`src/rtl/kmeans_acc_update_block.sv`:
```
// rtl/kmeans_acc_update_block.sv - k-means per-centroid accumulator with sequential centroid-update divider
//
// Purpose:
//   Accumulates per-centroid, per-dimension coordinate sums and per-centroid
//   sample counts from the distance pipeline. On update_start, a sequential
//   FSM computes new_centroid[k][d] = sum[k][d] / count[k] with a restoring
//   divider (one quotient bit per cycle), then clears the accumulators.
//
// Optional build macro:
//   KMEANS_ACC_ROUND_EN - when defined, the dividend is sum + (count>>1), giving
//                         round-half-up; when undefined, the quotient truncates.
//
// Ports:
//   clk            in   rising-edge clock
//   rst_n          in   asynchronous active-low reset
//   in_valid       in   sample present on in_data/in_sel
//   in_ready       out  block accepts samples (FSM idle)
//   in_data        in   DIMS*DATA_W sample, dim d at [d*DATA_W +: DATA_W]
//   in_sel         in   SEL_W centroid index for the sample
//   old_centroids  in   K*DIMS*DATA_W current centroids, element (k,d) at k*DIMS+d
//   update_start   in   pulse: begin computing new centroids
//   busy           out  FSM not idle
//   done           out  pulse: new_centroids complete
//   new_centroids  out  K*DIMS*DATA_W computed centroids, same packing as old_centroids
//   overflow       out  sticky: a sample was dropped because its counter was saturated

module kmeans_acc_update_block #(
    parameter int K      = 2,
    parameter int DIMS   = 2,
    parameter int DATA_W = 8,
    parameter int CNT_W  = 8,
    parameter int ACC_W  = 16,
    parameter int SEL_W  = $clog2(K)
) (
    input  logic                       clk,
    input  logic                       rst_n,
    input  logic                       in_valid,
    output logic                       in_ready,
    input  logic [DIMS*DATA_W-1:0]     in_data,
    input  logic [SEL_W-1:0]           in_sel,
    input  logic [K*DIMS*DATA_W-1:0]   old_centroids,
    input  logic                       update_start,
    output logic                       busy,
    output logic                       done,
    output logic [K*DIMS*DATA_W-1:0]   new_centroids,
    output logic                       overflow
);

    localparam int NE  = K * DIMS;
    localparam int E_W = $clog2(NE);
    localparam int D_W = (DIMS > 1) ? $clog2(DIMS) : 1;
    localparam int B_W = $clog2(ACC_W + 1);
    localparam logic [SEL_W:0] K_SEL = (SEL_W + 1)'(K);

    typedef enum logic [2:0] {
        S_IDLE  = 3'd0,
        S_LOAD  = 3'd1,
        S_DIV   = 3'd2,
        S_STORE = 3'd3,
        S_DONE  = 3'd4
    } state_t;

    state_t                     r_state;
    state_t                     w_next;

    logic [ACC_W-1:0]           r_sum [NE];
    logic [CNT_W-1:0]           r_cnt [K];
    logic [K*DIMS*DATA_W-1:0]   r_new;
    logic                       r_overflow;

    // Element walk: r_k/r_d are the (centroid, dimension) pair, r_e the flat index.
    logic [SEL_W-1:0]           r_k;
    logic [D_W-1:0]             r_d;
    logic [E_W-1:0]             r_e;

    // Divider: r_q starts as the dividend and shifts into the quotient.
    logic [ACC_W-1:0]           r_q;
    logic [CNT_W-1:0]           r_rem;
    logic [CNT_W-1:0]           r_div;
    logic [B_W-1:0]             r_bit;

    logic                       w_accept;
    logic                       w_sel_ok;
    logic                       w_cnt_full;
    logic                       w_take;
    logic [ACC_W-1:0]           w_sum_sel;
    logic [DATA_W-1:0]          w_old_sel;
    logic [CNT_W-1:0]           w_cnt_sel;
    logic [ACC_W-1:0]           w_dividend;
    logic                       w_last_e;
    logic                       w_last_d;
    logic [CNT_W:0]             w_trial;
    logic                       w_ge;
    logic [CNT_W-1:0]           w_rem_next;
    logic [DATA_W-1:0]          w_res;

    // ------------------------------------------------------------------
    // FSM: state register
    // ------------------------------------------------------------------
    always_ff @(posedge clk or negedge rst_n) begin
        if (!rst_n) begin
            r_state <= S_IDLE;
        end else begin
            r_state <= w_next;
        end
    end

    // ------------------------------------------------------------------
    // FSM: next-state logic
    // ------------------------------------------------------------------
    always_comb begin
        w_next = r_state;
        unique case (r_state)
            S_IDLE:  if (update_start) w_next = S_LOAD;
            // Empty cluster skips the divide and keeps its old centroid.
            S_LOAD:  w_next = (w_cnt_sel == '0) ? S_STORE : S_DIV;
            S_DIV:   if (r_bit == '0) w_next = S_STORE;
            S_STORE: w_next = w_last_e ? S_DONE : S_LOAD;
            S_DONE:  w_next = S_IDLE;
            default: w_next = S_IDLE;
        endcase
    end

    // ------------------------------------------------------------------
    // FSM: outputs
    // ------------------------------------------------------------------
    always_comb begin
        busy     = (r_state != S_IDLE);
        in_ready = (r_state == S_IDLE);
        done     = (r_state == S_DONE);
    end

    // ------------------------------------------------------------------
    // Accumulator-side decode
    // ------------------------------------------------------------------
    always_comb begin
        w_accept   = in_valid && in_ready;
        w_sel_ok   = ({1'b0, in_sel} < K_SEL);
        w_cnt_full = 1'b0;
        for (int k = 0; k < K; k++) begin
            if (in_sel == SEL_W'(k)) w_cnt_full = &r_cnt[k];
        end
        w_take = w_accept && w_sel_ok && !w_cnt_full;
    end

    // ------------------------------------------------------------------
    // Element operand selection for the current (k,d)
    // ------------------------------------------------------------------
    always_comb begin
        w_sum_sel = '0;
        w_old_sel = '0;
        for (int i = 0; i < NE; i++) begin
            if (r_e == E_W'(i)) begin
                w_sum_sel = r_sum[i];
                w_old_sel = old_centroids[i*DATA_W +: DATA_W];
            end
        end
        w_cnt_sel = '0;
        for (int k = 0; k < K; k++) begin
            if (r_k == SEL_W'(k)) w_cnt_sel = r_cnt[k];
        end
`ifdef KMEANS_ACC_ROUND_EN
        // ACC_W >= DATA_W+CNT_W leaves headroom for the half-divisor term.
        w_dividend = w_sum_sel + ACC_W'(w_cnt_sel >> 1);
`else
        w_dividend = w_sum_sel;
`endif
        w_last_e = (r_e == E_W'(NE - 1));
        w_last_d = (r_d == D_W'(DIMS - 1));
    end

    // ------------------------------------------------------------------
    // Restoring divide step and result saturation
    // ------------------------------------------------------------------
    always_comb begin
        // Remainder stays below the divisor, so CNT_W+1 bits hold the trial value.
        w_trial    = {r_rem, r_q[ACC_W-1]};
        w_ge       = (w_trial >= {1'b0, r_div});
        w_rem_next = w_ge ? CNT_W'(w_trial - {1'b0, r_div}) : CNT_W'(w_trial);
        w_res      = (|r_q[ACC_W-1:DATA_W]) ? {DATA_W{1'b1}} : r_q[DATA_W-1:0];
    end

    // ------------------------------------------------------------------
    // Datapath registers
    // ------------------------------------------------------------------
    always_ff @(posedge clk or negedge rst_n) begin
        if (!rst_n) begin
            for (int i = 0; i < NE; i++) r_sum[i] <= '0;
            for (int k = 0; k < K; k++)  r_cnt[k] <= '0;
            r_new      <= '0;
            r_overflow <= 1'b0;
            r_k        <= '0;
            r_d        <= '0;
            r_e        <= '0;
            r_q        <= '0;
            r_rem      <= '0;
            r_div      <= '0;
            r_bit      <= '0;
        end else begin
            // Accumulation only happens while idle (in_ready gates w_accept).
            if (w_take) begin
                for (int k = 0; k < K; k++) begin
                    if (in_sel == SEL_W'(k)) begin
                        r_cnt[k] <= r_cnt[k] + CNT_W'(1);
                        for (int d = 0; d < DIMS; d++) begin
                            r_sum[k*DIMS+d] <= r_sum[k*DIMS+d]
                                             + ACC_W'(in_data[d*DATA_W +: DATA_W]);
                        end
                    end
                end
            end
            if (w_accept && w_sel_ok && w_cnt_full) begin
                r_overflow <= 1'b1;
            end

            unique case (r_state)
                S_IDLE: begin
                    if (update_start) begin
                        r_k <= '0;
                        r_d <= '0;
                        r_e <= '0;
                    end
                end
                S_LOAD: begin
                    r_rem <= '0;
                    r_div <= w_cnt_sel;
                    r_bit <= B_W'(ACC_W - 1);
                    // For an empty cluster the old centroid rides through r_q to STORE.
                    r_q   <= (w_cnt_sel == '0) ? ACC_W'(w_old_sel) : w_dividend;
                end
                S_DIV: begin
                    r_q   <= {r_q[ACC_W-2:0], w_ge};
                    r_rem <= w_rem_next;
                    r_bit <= r_bit - B_W'(1);
                end
                S_STORE: begin
                    for (int i = 0; i < NE; i++) begin
                        if (r_e == E_W'(i)) r_new[i*DATA_W +: DATA_W] <= w_res;
                    end
                    r_e <= r_e + E_W'(1);
                    if (w_last_d) begin
                        r_d <= '0;
                        r_k <= r_k + SEL_W'(1);
                    end else begin
                        r_d <= r_d + D_W'(1);
                    end
                end
                S_DONE: begin
                    for (int i = 0; i < NE; i++) r_sum[i] <= '0;
                    for (int k = 0; k < K; k++)  r_cnt[k] <= '0;
                end
                default: begin
                end
            endcase
        end
    end

    assign new_centroids = r_new;
    assign overflow      = r_overflow;

endmodule

```
`config.mk`:
```
export PLATFORM = ihp-sg13g2
export DESIGN_NAME = kmeans_acc_update_block
export DESIGN_NICKNAME = d
export VERILOG_FILES = /design/src/rtl/kmeans_acc_update_block.sv
export SDC_FILE = /design/constraint.sdc
export NUM_CORES = 1
export LEC_CHECK = 0
export BUFFER_PORTS_ARGS = -buffer_cell sg13g2_buf_2
export CAP_MARGIN = 10
export CORE_AREA = 18 18 189 192
export CTS_CLUSTER_SIZE = 5
export DETAILED_ROUTE_END_ITERATION = 16
export DIE_AREA = 0 0 207 210
export MAX_ROUTING_LAYER = Metal4
export PLACE_DENSITY = 0.85
export SETUP_SLACK_MARGIN = 0.02
export SLEW_MARGIN = 25
export SYNTH_ARGS = -nofsm -noshare
export SYNTH_HDL_FRONTEND = slang
export SYNTH_SLANG_ARGS = --single-unit
export TNS_END_PERCENT = 50
```
`constraint.sdc`:
```
create_clock -name clk -period 2 [get_ports clk]
set_clock_uncertainty 0.1 [all_clocks]
set_input_delay 0 -clock clk [delete_from_list [all_inputs] [get_ports clk]]
set_output_delay 0 -clock clk [all_outputs]
set_load 0.01 [all_outputs]
```
==> results of run 1 <==
==> layout make-up <==
| type | count | area, sq um | share of cell area, % |
|---|---|---|---|
| multi-input combinational | 806 | 8440 | 41.8 |
| clock inverter | 3 | 16.3 | 0.0809 |
| inverter | 53 | 288 | 1.43 |
| sequential | 157 | 7690 | 38.1 |
| timing repair buffer | 234 | 2240 | 11.1 |
| clock buffer | 49 | 1500 | 7.45 |
==> logic make-up after synthesis <==
| family | share of synthesized area (%) |
|---|---|
| AO/OA/AOI/OAI | 14.1 |
| flip-flops | 44.9 |
| AND/OR/NAND/NOR | 23.4 |
| XOR/XNOR | 5.17 |
| multiplexers | 6.51 |
| buffers and inverters | 5.96 |
==> worst max path at each step <==
stage          slack (ps)   endpoint  depth (start not counted)
2_1_floorplan         270  r_sum[47]                         10
3_3_place_gp          230   r_rem[3]                          9
3_5_place_dp          150   r_rem[3]                          9
4_1_cts                30   r_rem[1]                          9
5_1_grt                 7   r_rem[1]                         10
6_report              110   r_rem[1]                         10
==> sequential cells by signal, summed over array words and instances, names as in the netlist <==
signal / flops
r_cnt: 16
r_div: 8
r_d: 1
r_k: 1
r_sum: 64
r_rem: 8
r_e: 2
new_centroids: 32
overflow: 1
r_bit: 5
r_state: 3
r_q: 16
==> stage by stage <==
stage / hold WS, ps / setup WS, ps
6_report: 21.2 / 114
5_1_grt: 45.8 / 7.48
3_5_place_dp: 125 / 148
3_3_place_gp: 119 / 228
4_1_cts: 11.7 / 34.0
2_1_floorplan: -2.99 / 266
==> timing repair <==
| item | CTS | global route |
|---|---|---|
| hold buffers | 38 | 0 |
| hold endpoints to repair | 64 | 0 |
| resized for setup | 0 | 4 |
| setup endpoints to repair | 0 | 13 |
| setup buffers | 0 | 5 |
==> synth_stat cells (3+ instances only) <==
library cell	n
or4_1	9
and4_1	3
nand2_1	107
nand2b_1	11
xnor2_1	39
o21ai_1	103
and2_1	21
or3_1	12
nand3_1	26
a21o_1	18
inv_1	53
mux2_1	9
nor2_1	141
nand3b_1	7
dfrbpq_1	157
buf_8	3
buf_2	5
a21oi_1	90
and3_1	10
buf_1	83
a22oi_1	25
nor2b_1	30
or2_1	18
nand4_1	21
mux4_1	25
nor3_1	34
a221oi_1	11
nor4_1	9
xor2_1	22
==> worst min-delay path: stages <==
cell	delay, ps
buf_2	80
or3_1	170
nor3_1	100
nor2_1	70
a221oi_1	50
==> power by group through the flow <==
stage | registers (W) | clock network [W] | logic [W]
floorplan | 0.00614 | 0 | 0.00304
global placement | 0.00635 | 0 | 0.00381
detailed placement | 0.00638 | 0 | 0.00393
CTS | 0.00636 | 0.00346 | 0.00410
global route | 0.00647 | 0.00360 | 0.00461
finish | 0.00638 | 0.00345 | 0.00420
==> layer usage <==
metal,vias to the layer above,GRT usage [%],wire length (um)
Metal5,-,-,0
Metal4,0,0.429,1910
Metal3,305,15.7,14500
Metal2,3998,28.3,19000
Metal1,4342,-,-
==> flow_summary.yaml, run 1 <==
floorplanning:
  die_y_um: 210
  tap_cells: 0
  die_w_um: 207
  core_sq_um: 29000
  core.rowCount: 45
  die_area_sq_um: 43500
  boundaryPins: 89
  start_util_pct: 59.1
finish:
  syn2layout_area_growth_pct: 17.7
  fill_cells: 1310
  final_common_cell: "dfrbpq_1"
  final_cell_mix: "157 x dfrbpq_1, 141 x nor2_1, 106 x nand2_1"
  fin_util_pct: 69.6
  fin_nets: 1354
  fin_cells: 1302
  n_antenna_cell: 0
  layout-drive-gt1-share_pct: 12.1
  stdcell_area_sq_um: 20200
worst_setup_path:
  path_cells: "nand2b_2, a221oi_1, o21ai_1, a221oi_1, buf_1, nor3_1, a221oi_1, buf_2, or2_1, nand4_1"
  worstSetupEndpointType: "register"
  critPathMostFrequentCell: "a221oi_1"
  cp_top_family: "compound AO/OA/AOI/OAI gates"
  timing.rr.start: "r_div[1]"
  cp.required_ps: 2120
  critPathMaxStageDelay_ps: 210
  criticalPathCategory: "register to register"
  rrSetupSlack_ps: 110
  timing.rr.end: "r_rem[1]"
  timing.critical_path.buf_inv: 2
  cp.arrival_ps: 2010
  startpoint_type: "register"
  cp_slowest_cell: "a221oi_1"
  cp_max_fo: 7
  worst-r2r-cell-count: 10
  crit_path_start: "r_div[1]"
timing:
  setup_violations: 0
  post-route-period-util_pct: 94.3
  hold_viol: 0
  setup_tns_ps: 0
  rsz0062_at_grt: "true"
  slew_headroom_pct: 81.9
  finalMaxSlewViolations: 0
  tightest_slew_ps: 454
  drv_fanout: 1
  fin_crit_ps: 1890
  max_freq_mhz: 530
clock_network:
  clock_latency_ps: 370
  clock_path_buffers: 3
  cts_tree: "done"
  cts.sinks: 157
  cts_root_buf: "buf_8"
  clk_pin_slew_ps: 30
  cts_max_level: 5
  numCtsBuffers: 49
placement:
  dp.cells: 1207
  placed_area_sq_um: 18000
  place_congestion: 0.593
  io_buffers: 88
  dp_hpwl_mm: 26.1
pwr:
  p_int_w: 0.00999
  seqPwrFrac_pct: 45.5
  comb_power_share_pct: 29.9
  power.density_nw_per_um2: 695
  power_switching_w: 0.00403
  switching_share_pct: 28.7
  power.share.clock_pct: 24.6
  leakage_nw: 697
  peakVddDrop_uv: 6310
  total_power_w: 0.0140
synth:
  synth_top_cell_by_area: "dfrbpq_1"
  netlist_area_sq_um: 17100
  synth-main-ff-cell: "dfrbpq_1"
  synth_cell_types: 35
  yosys_warnings: 1
  synth_top_area_share_pct: 44.9
  yosysSeqAreaShare_pct: 44.9
  avgSynthCellArea_sq_um: 15.5
  ys_ff_latch: 157
  syn_inst: 1108
  synthesis.nets: 1161
  ys_top_cells_by_area: "dfrbpq_1 45%, nor2_1 6.0%, mux4_1 5.6%"
grt:
  gr-usage-all-layers_pct: 14.9
  antenna_found_initial: 0
  grt-ovfl-total: 0
  grt_pass1_vias: 8457
  grt_pass1_wl_mm: 55.9
  grt_max_degree: 17
worst_hold_path:
  hp-class: "primary input to register"
  hold_depth: 5
  worstHoldEndpoint: "r_sum[55]"
  worstHoldStart: "in_sel"
detailed_routing:
  drt-pass1-iter-count: 4
  postRouteAntennaNets: 0
  drtIter0Drc: 532
  vias_per_cell: 6.64
  drt_wl_total_mm: 35.5
  drc: 0
  wl_per_cell_um: 27.2
  vias: 8645
run_status:
  outcome: "finished with violations"
  violations: "fanout limit"
flow_run:
  cap_violations: 0
(Power assumes the default switching activity.)
==> run 2, diff against run 1 <==
Settings changed: ABC_AREA set to 1, CORE_AREA 18 18 189 192 to 18 18 182 185, DIE_AREA 0 0 207 210 to 0 0 200 203.
==> flow_summary.yaml, run 2 <==
clock_network:
  numCtsBuffers: 49
  cts_root_buf: "buf_8"
  cts_tree: "done"
  clk_pin_slew_ps: 30
  clock_path_buffers: 3
  cts.sinks: 157
  clock_latency_ps: 380
  cts_max_level: 5
floorplanning:
  start_util_pct: 58.2
  core.rowCount: 43
  boundaryPins: 89
  die_w_um: 200
  die_y_um: 203
  tap_cells: 0
  die_area_sq_um: 40600
  core_sq_um: 26600
finish:
  final_cell_mix: "167 x nand2_1, 155 x dfrbpq_1, 106 x inv_1"
  layout-drive-gt1-share_pct: 14.6
  syn2layout_area_growth_pct: 23.0
  fin_nets: 1323
  final_common_cell: "nand2_1"
  stdcell_area_sq_um: 19100
  fill_cells: 1134
  largest_reg_flops: 64
  n_antenna_cell: 0
  regMostFlops: "r_sum"
pwr:
  power_switching_w: 0.00413
  comb_power_share_pct: 30.1
  peakVddDrop_uv: 8340
  leakage_nw: 629
  seqPwrFrac_pct: 45.4
  total_power_w: 0.0141
  p_int_w: 0.0100
  power.share.clock_pct: 24.5
  power.density_nw_per_um2: 742
  switching_share_pct: 29.2
worst_hold_path:
  hold_depth: 6
  hp-class: "primary input to register"
  worstHoldStart: "old_centroids[0]"
  worstHoldEndpoint: "r_q[0]"
detailed_routing:
  wl_metal4_mm: 2.46
  metal2_length_mm: 17.3
  wl_metal3_mm: 14.7
  drt-pass1-iter-count: 5
  drtIter0Drc: 613
  vias_per_cell: 6.37
  wl_per_cell_um: 27.1
  drt_wl_total_mm: 34.4
  drc: 0
  vias: 8091
  postRouteAntennaNets: 0
synth:
  synth_cell_types: 33
  ys_ff_latch: 157
  ys_top_cells_by_area: "dfrbpq_1 50%, nand2_1 8.0%, o21ai_1 5.3%"
  yosys_warnings: 1
  synth-main-ff-cell: "dfrbpq_1"
  synth.most_common_cell: "nand2_1"
  synth_top_area_share_pct: 49.7
  synthesis.nets: 1082
  yosysSeqAreaShare_pct: 49.7
  synth_top_cells_by_count: "171 x nand2_1, 157 x dfrbpq_1, 107 x nor2_1"
  netlist_area_sq_um: 15500
  avgSynthCellArea_sq_um: 15.1
  synth_top_cell_by_area: "dfrbpq_1"
  syn_inst: 1029
worst_setup_path:
  cp_slowest_cell: "dlygate4sd3_1"
  cp_max_fo: 3
  rrSetupSlack_ps: 80
  timing.rr.start: "r_sum[49]"
  cp.arrival_ps: 2060
  critPathMostFrequentCell: "nand2_1"
  criticalPathCategory: "register to register"
  startpoint_type: "register"
  path_cells: "xor2_1, nand2_1, o21ai_1, nand2_1, nand2_1, nand2_1, nand2_2, nand2_1, nand2b_2, nand2_1, a21oi_1, xnor2_1, dlygate4sd3_1, o21ai_1"
  timing.rr.end: "r_sum[55]"
  worstSetupEndpointType: "register"
  cp.required_ps: 2140
  critPathMaxStageDelay_ps: 390
  worst-r2r-cell-count: 14
timing:
  setup_violations: 0
  hold_viol: 0
  hold_slack_ps: 29.6
  max_freq_mhz: 521
  setup_tns_ps: 0
  drv_fanout: 1
  fin_crit_ps: 1920
  rsz0062_at_grt: "true"
  tightest_slew_ps: 408
  finalMaxSlewViolations: 0
  post-route-period-util_pct: 95.9
  slew_headroom_pct: 83.7
grt:
  grt_pass1_vias: 7830
  grt-ovfl-total: 0
  antenna_found_initial: 0
  grt_pass1_wl_mm: 52.9
  gr-usage-all-layers_pct: 15.3
  grt_max_degree: 17
run_status:
  outcome: "finished with violations"
  violations: "fanout limit"
placement:
  placed_area_sq_um: 16500
  place_congestion: 0.577
  io_buffers: 88
  dp_hpwl_mm: 23.3
flow_run:
  cap_violations: 0
## run 2: cell count changes in the layout (fill, tap and decap cells not counted), moves of 18 or more
cell,previous run,this run
a21oi_1,90,48
a22oi_1,25,43
inv_1,56,106
mux2_1,9,34
mux4_1,25,0
nand2_1,106,167
nand2_2,2,20
nor2_1,141,103
xnor2_1,39,20
## run 2: how the worst max path moves through the flow
| stage | startpoint | end | slack, ps |
|---|---|---|---|
| 6_report | r_sum[49] | r_sum[55] | 80 |
| 5_1_grt | r_sum[1] | r_sum[13] | -4 |
| 4_1_cts | r_e[0] | r_q[7] | 60 |
| 3_5_place_dp | r_state[0] | r_cnt[5] | 150 |
| 3_3_place_gp | r_state[0] | r_cnt[5] | 230 |
| 2_1_floorplan | r_div[0] | r_rem[4] | 460 |
## run 2: power by group through the flow
stage | registers (W) | logic, W | clock network [W]
detailed placement | 0.00641 | 0.00376 | 0
global placement | 0.00638 | 0.00365 | 0
finish | 0.00642 | 0.00425 | 0.00346
floorplan | 0.00628 | 0.00272 | 0
CTS | 0.00639 | 0.00406 | 0.00344
global route | 0.00652 | 0.00468 | 0.00362
## run 2: cell type report
type	count	area, sq um	share of cell area, %
sequential	157	7690	40.4
multi-input combinational	725	6920	36.3
timing repair buffer	231	2340	12.3
clock buffer	49	1500	7.89
inverter	106	582	3.06
clock inverter	3	16.3	0.0857
## run 2: metal layers
layer   GRT usage (%)  part of all wire (%)
Metal4           1.28                   7.2
Metal2           27.2                    50
Metal5              -                     0
Metal3           17.1                    43
## run 2: logic make-up (layout without fill, tap and decap cells)
family / Yosys count / in the layout / synth area share [%]
mux: 34 / 34 / 3.98
flops: 157 / 157 / 49.7
xor+xnor: 36 / 36 / 3.37
buf+inv: 147 / 389 / 5.92
simple gates: 452 / 452 / 24.0
compound gates: 203 / 203 / 13.1
## run 2: critical path: cells and delay by family, from the launching register on
kind | cells | cell delay (ps)
and+or+nand+nor | 8 | 600
xor gates and xnor gates | 2 | 220
AOI/OAI and AO/OA | 3 | 250
DFF | 1 | 220
buffers and inverters | 1 | 390
## run 2: timing repair
action / 4_1_cts / 5_1_grt
gates resized for setup: 0 / 14
hold buffers: 54 / 0
setup buffers: 0 / 12
setup endpoints to repair: 0 / 33
hold endpoints to repair: 72 / 0
## run 2: per-stage QoR
stage | util (%) | setup WS, ps | std cells
3_3_place_gp | 62.1 | 231 | 1153
4_1_cts | 71.1 | 58.5 | 1259
6_report | 71.6 | 82.4 | 1271
2_1_floorplan | - | 455 | 1029
5_1_grt | 71.6 | -3.94 | 1271
3_5_place_dp | 62.1 | 145 | 1153
==> run 3, diff against run 2 <==
Settings changed: CORE_AREA 18 18 182 185 to 18 18 179 182, CTS_BUF_LIST set to sg13g2_buf_8, DIE_AREA 0 0 200 203 to 0 0 197 200, PLACE_DENSITY 0.85 to 0.87.
==> flow_summary.yaml, run 3 (synthesis results as in run 2) <==
run_status:
  outcome: "finished with violations"
  violations: "fanout limit"
detailed_routing:
  drtIter0Drc: 759
  vias: 8268
  metal2_length_mm: 17.9
  drt-pass1-iter-count: 4
  postRouteAntennaNets: 0
  drt_wl_total_mm: 34.4
  wl_metal3_mm: 14.1
  wl_metal4_mm: 2.37
  vias_per_cell: 6.49
  drc: 0
  wl_per_cell_um: 27.0
floorplanning:
  start_util_pct: 59.4
  die_y_um: 200
  core.rowCount: 43
  die_w_um: 197
  tap_cells: 0
  die_area_sq_um: 39400
  core_sq_um: 26100
  boundaryPins: 89
grt:
  grt-ovfl-total: 0
  antenna_found_initial: 0
  grt_pass1_vias: 7810
  grt_max_degree: 17
  gr-usage-all-layers_pct: 16.0
  grt_pass1_wl_mm: 53.1
pwr:
  power.density_nw_per_um2: 723
  seqPwrFrac_pct: 47.7
  power_switching_w: 0.00404
  power.share.clock_pct: 20.5
  total_power_w: 0.0135
  switching_share_pct: 29.9
  peakVddDrop_uv: 14900
  p_int_w: 0.00947
  leakage_nw: 611
  comb_power_share_pct: 31.8
finish:
  regMostFlops: "r_sum"
  layout-drive-gt1-share_pct: 14.7
  n_antenna_cell: 0
  syn2layout_area_growth_pct: 20.7
  largest_reg_flops: 64
  fill_cells: 1109
  fin_nets: 1325
  fin_util_pct: 71.7
  final_cell_mix: "170 x nand2_1, 156 x dfrbpq_1, 105 x inv_1"
  final_common_cell: "nand2_1"
worst_setup_path:
  cp.required_ps: 2070
  cp.arrival_ps: 1950
  worstSetupEndpointType: "register"
  criticalPathCategory: "register to register"
  startpoint_type: "register"
  cp_max_fo: 6
clock_network:
  cts.sinks: 157
  cts_tree: "done"
  cts_max_level: 5
  cts_root_buf: "buf_8"
  numCtsBuffers: 49
  clk_pin_slew_ps: 30
  clock_latency_ps: 300
  clock_path_buffers: 3
timing:
  drv_fanout: 1
  finalMaxSlewViolations: 0
  setup_violations: 0
  max_freq_mhz: 531
  post-route-period-util_pct: 94.2
  tightest_slew_ps: 419
  fin_crit_ps: 1880
  rsz0062_at_grt: "true"
  hold_viol: 0
  fin_ws_ps: 117
  slew_headroom_pct: 83.3
flow_run:
  cap_violations: 0
worst_hold_path:
  hp-class: "primary input to register"
placement:
  dp_hpwl_mm: 24.1
  place_congestion: 0.616
  io_buffers: 88
  place_ws_ps: 186
==> run 3: changes by cell type in the layout (fill, tap and decap cells not counted), moves of 2 or more <==
cell and delta:
nand2_2 -3, buf_1 +3, buf_8 +16, nand2_1 +3, dlygate4sd3_1 -4, buf_16 -16, buf_2 +2
==> run 3: power by group through the flow <==
| stage | combinational [W] | sequential [W] | clock (W) |
|---|---|---|---|
| 4_1_cts | 0.00410 | 0.00642 | 0.00275 |
| 3_3_place_gp | 0.00367 | 0.00639 | 0 |
| 5_1_grt | 0.00470 | 0.00653 | 0.00290 |
| 6_report | 0.00430 | 0.00645 | 0.00277 |
| 3_5_place_dp | 0.00380 | 0.00644 | 0 |
| 2_1_floorplan | 0.00272 | 0.00628 | 0 |
==> run 3: path summary, 6_finish.rpt <==
kind / start / end / slack [ps] / cells after the start
worst max-delay path: r_e[0] / r_q[7] / 120 / 8
worst min-delay path: in_data[13] / r_sum[38] / 30 / 6
worst max register to register: r_e[0] / r_q[7] / 120 / 8
worst min register to register: overflow / overflow / 180 / 1
max in group asynchronous: rst_n / r_sum[57] / 840 / 5
min in group asynchronous: rst_n / r_rem[5] / 220 / 2
==> run 3: stage by stage <==
stage                     std cells  area (sq um)  hold slack (ps)  setup TNS [ps]
final                          1273         18700             25.4               0
after global routing           1273         18700             58.8           -15.7
after CTS                      1261         18600             4.37               0
after detailed placement       1159         16600              121               0
after global placement         1159         16600              115               0
after floorplan                1029         15500            -2.99               0
==> run 3: what timing repair did <==
| item | 4_1_cts | 5_1_grt |
|---|---|---|
| endpoints found under the setup margin | 0 | 18 |
| endpoints found under the hold margin | 49 | 0 |
| setup buffers | 0 | 12 |
| gates resized for setup | 0 | 12 |
| hold buffers | 50 | 0 |
==> run 3: final cells by class <==
cell class / instances / area (sq um) / area share (%)
sequential: 157 / 7690 / 41.2
timing repair buffer: 233 / 2330 / 12.5
multi-input combinational: 725 / 6910 / 37.0
clock buffer: 49 / 1160 / 6.18
inverter: 106 / 584 / 3.13
clock inverter: 3 / 16.3 / 0.0874
==> run 3: per-layer routing <==
layer | share of wire, % | GRT usage (%)
Metal2 | 52 | 31.1
Metal3 | 41 | 16.5
Metal4 | 6.9 | 0.402
Metal5 | 0 | -
==> run 3: critical path: stages, from the launching register on <==
cell	delay (ps)
dfrbpq_1	240
inv_1	90
nor2_2	150
buf_1	140
a22oi_1	70
dlygate4sd3_1	400
and2_1	80
dlygate4sd3_1	390
o21ai_1	90
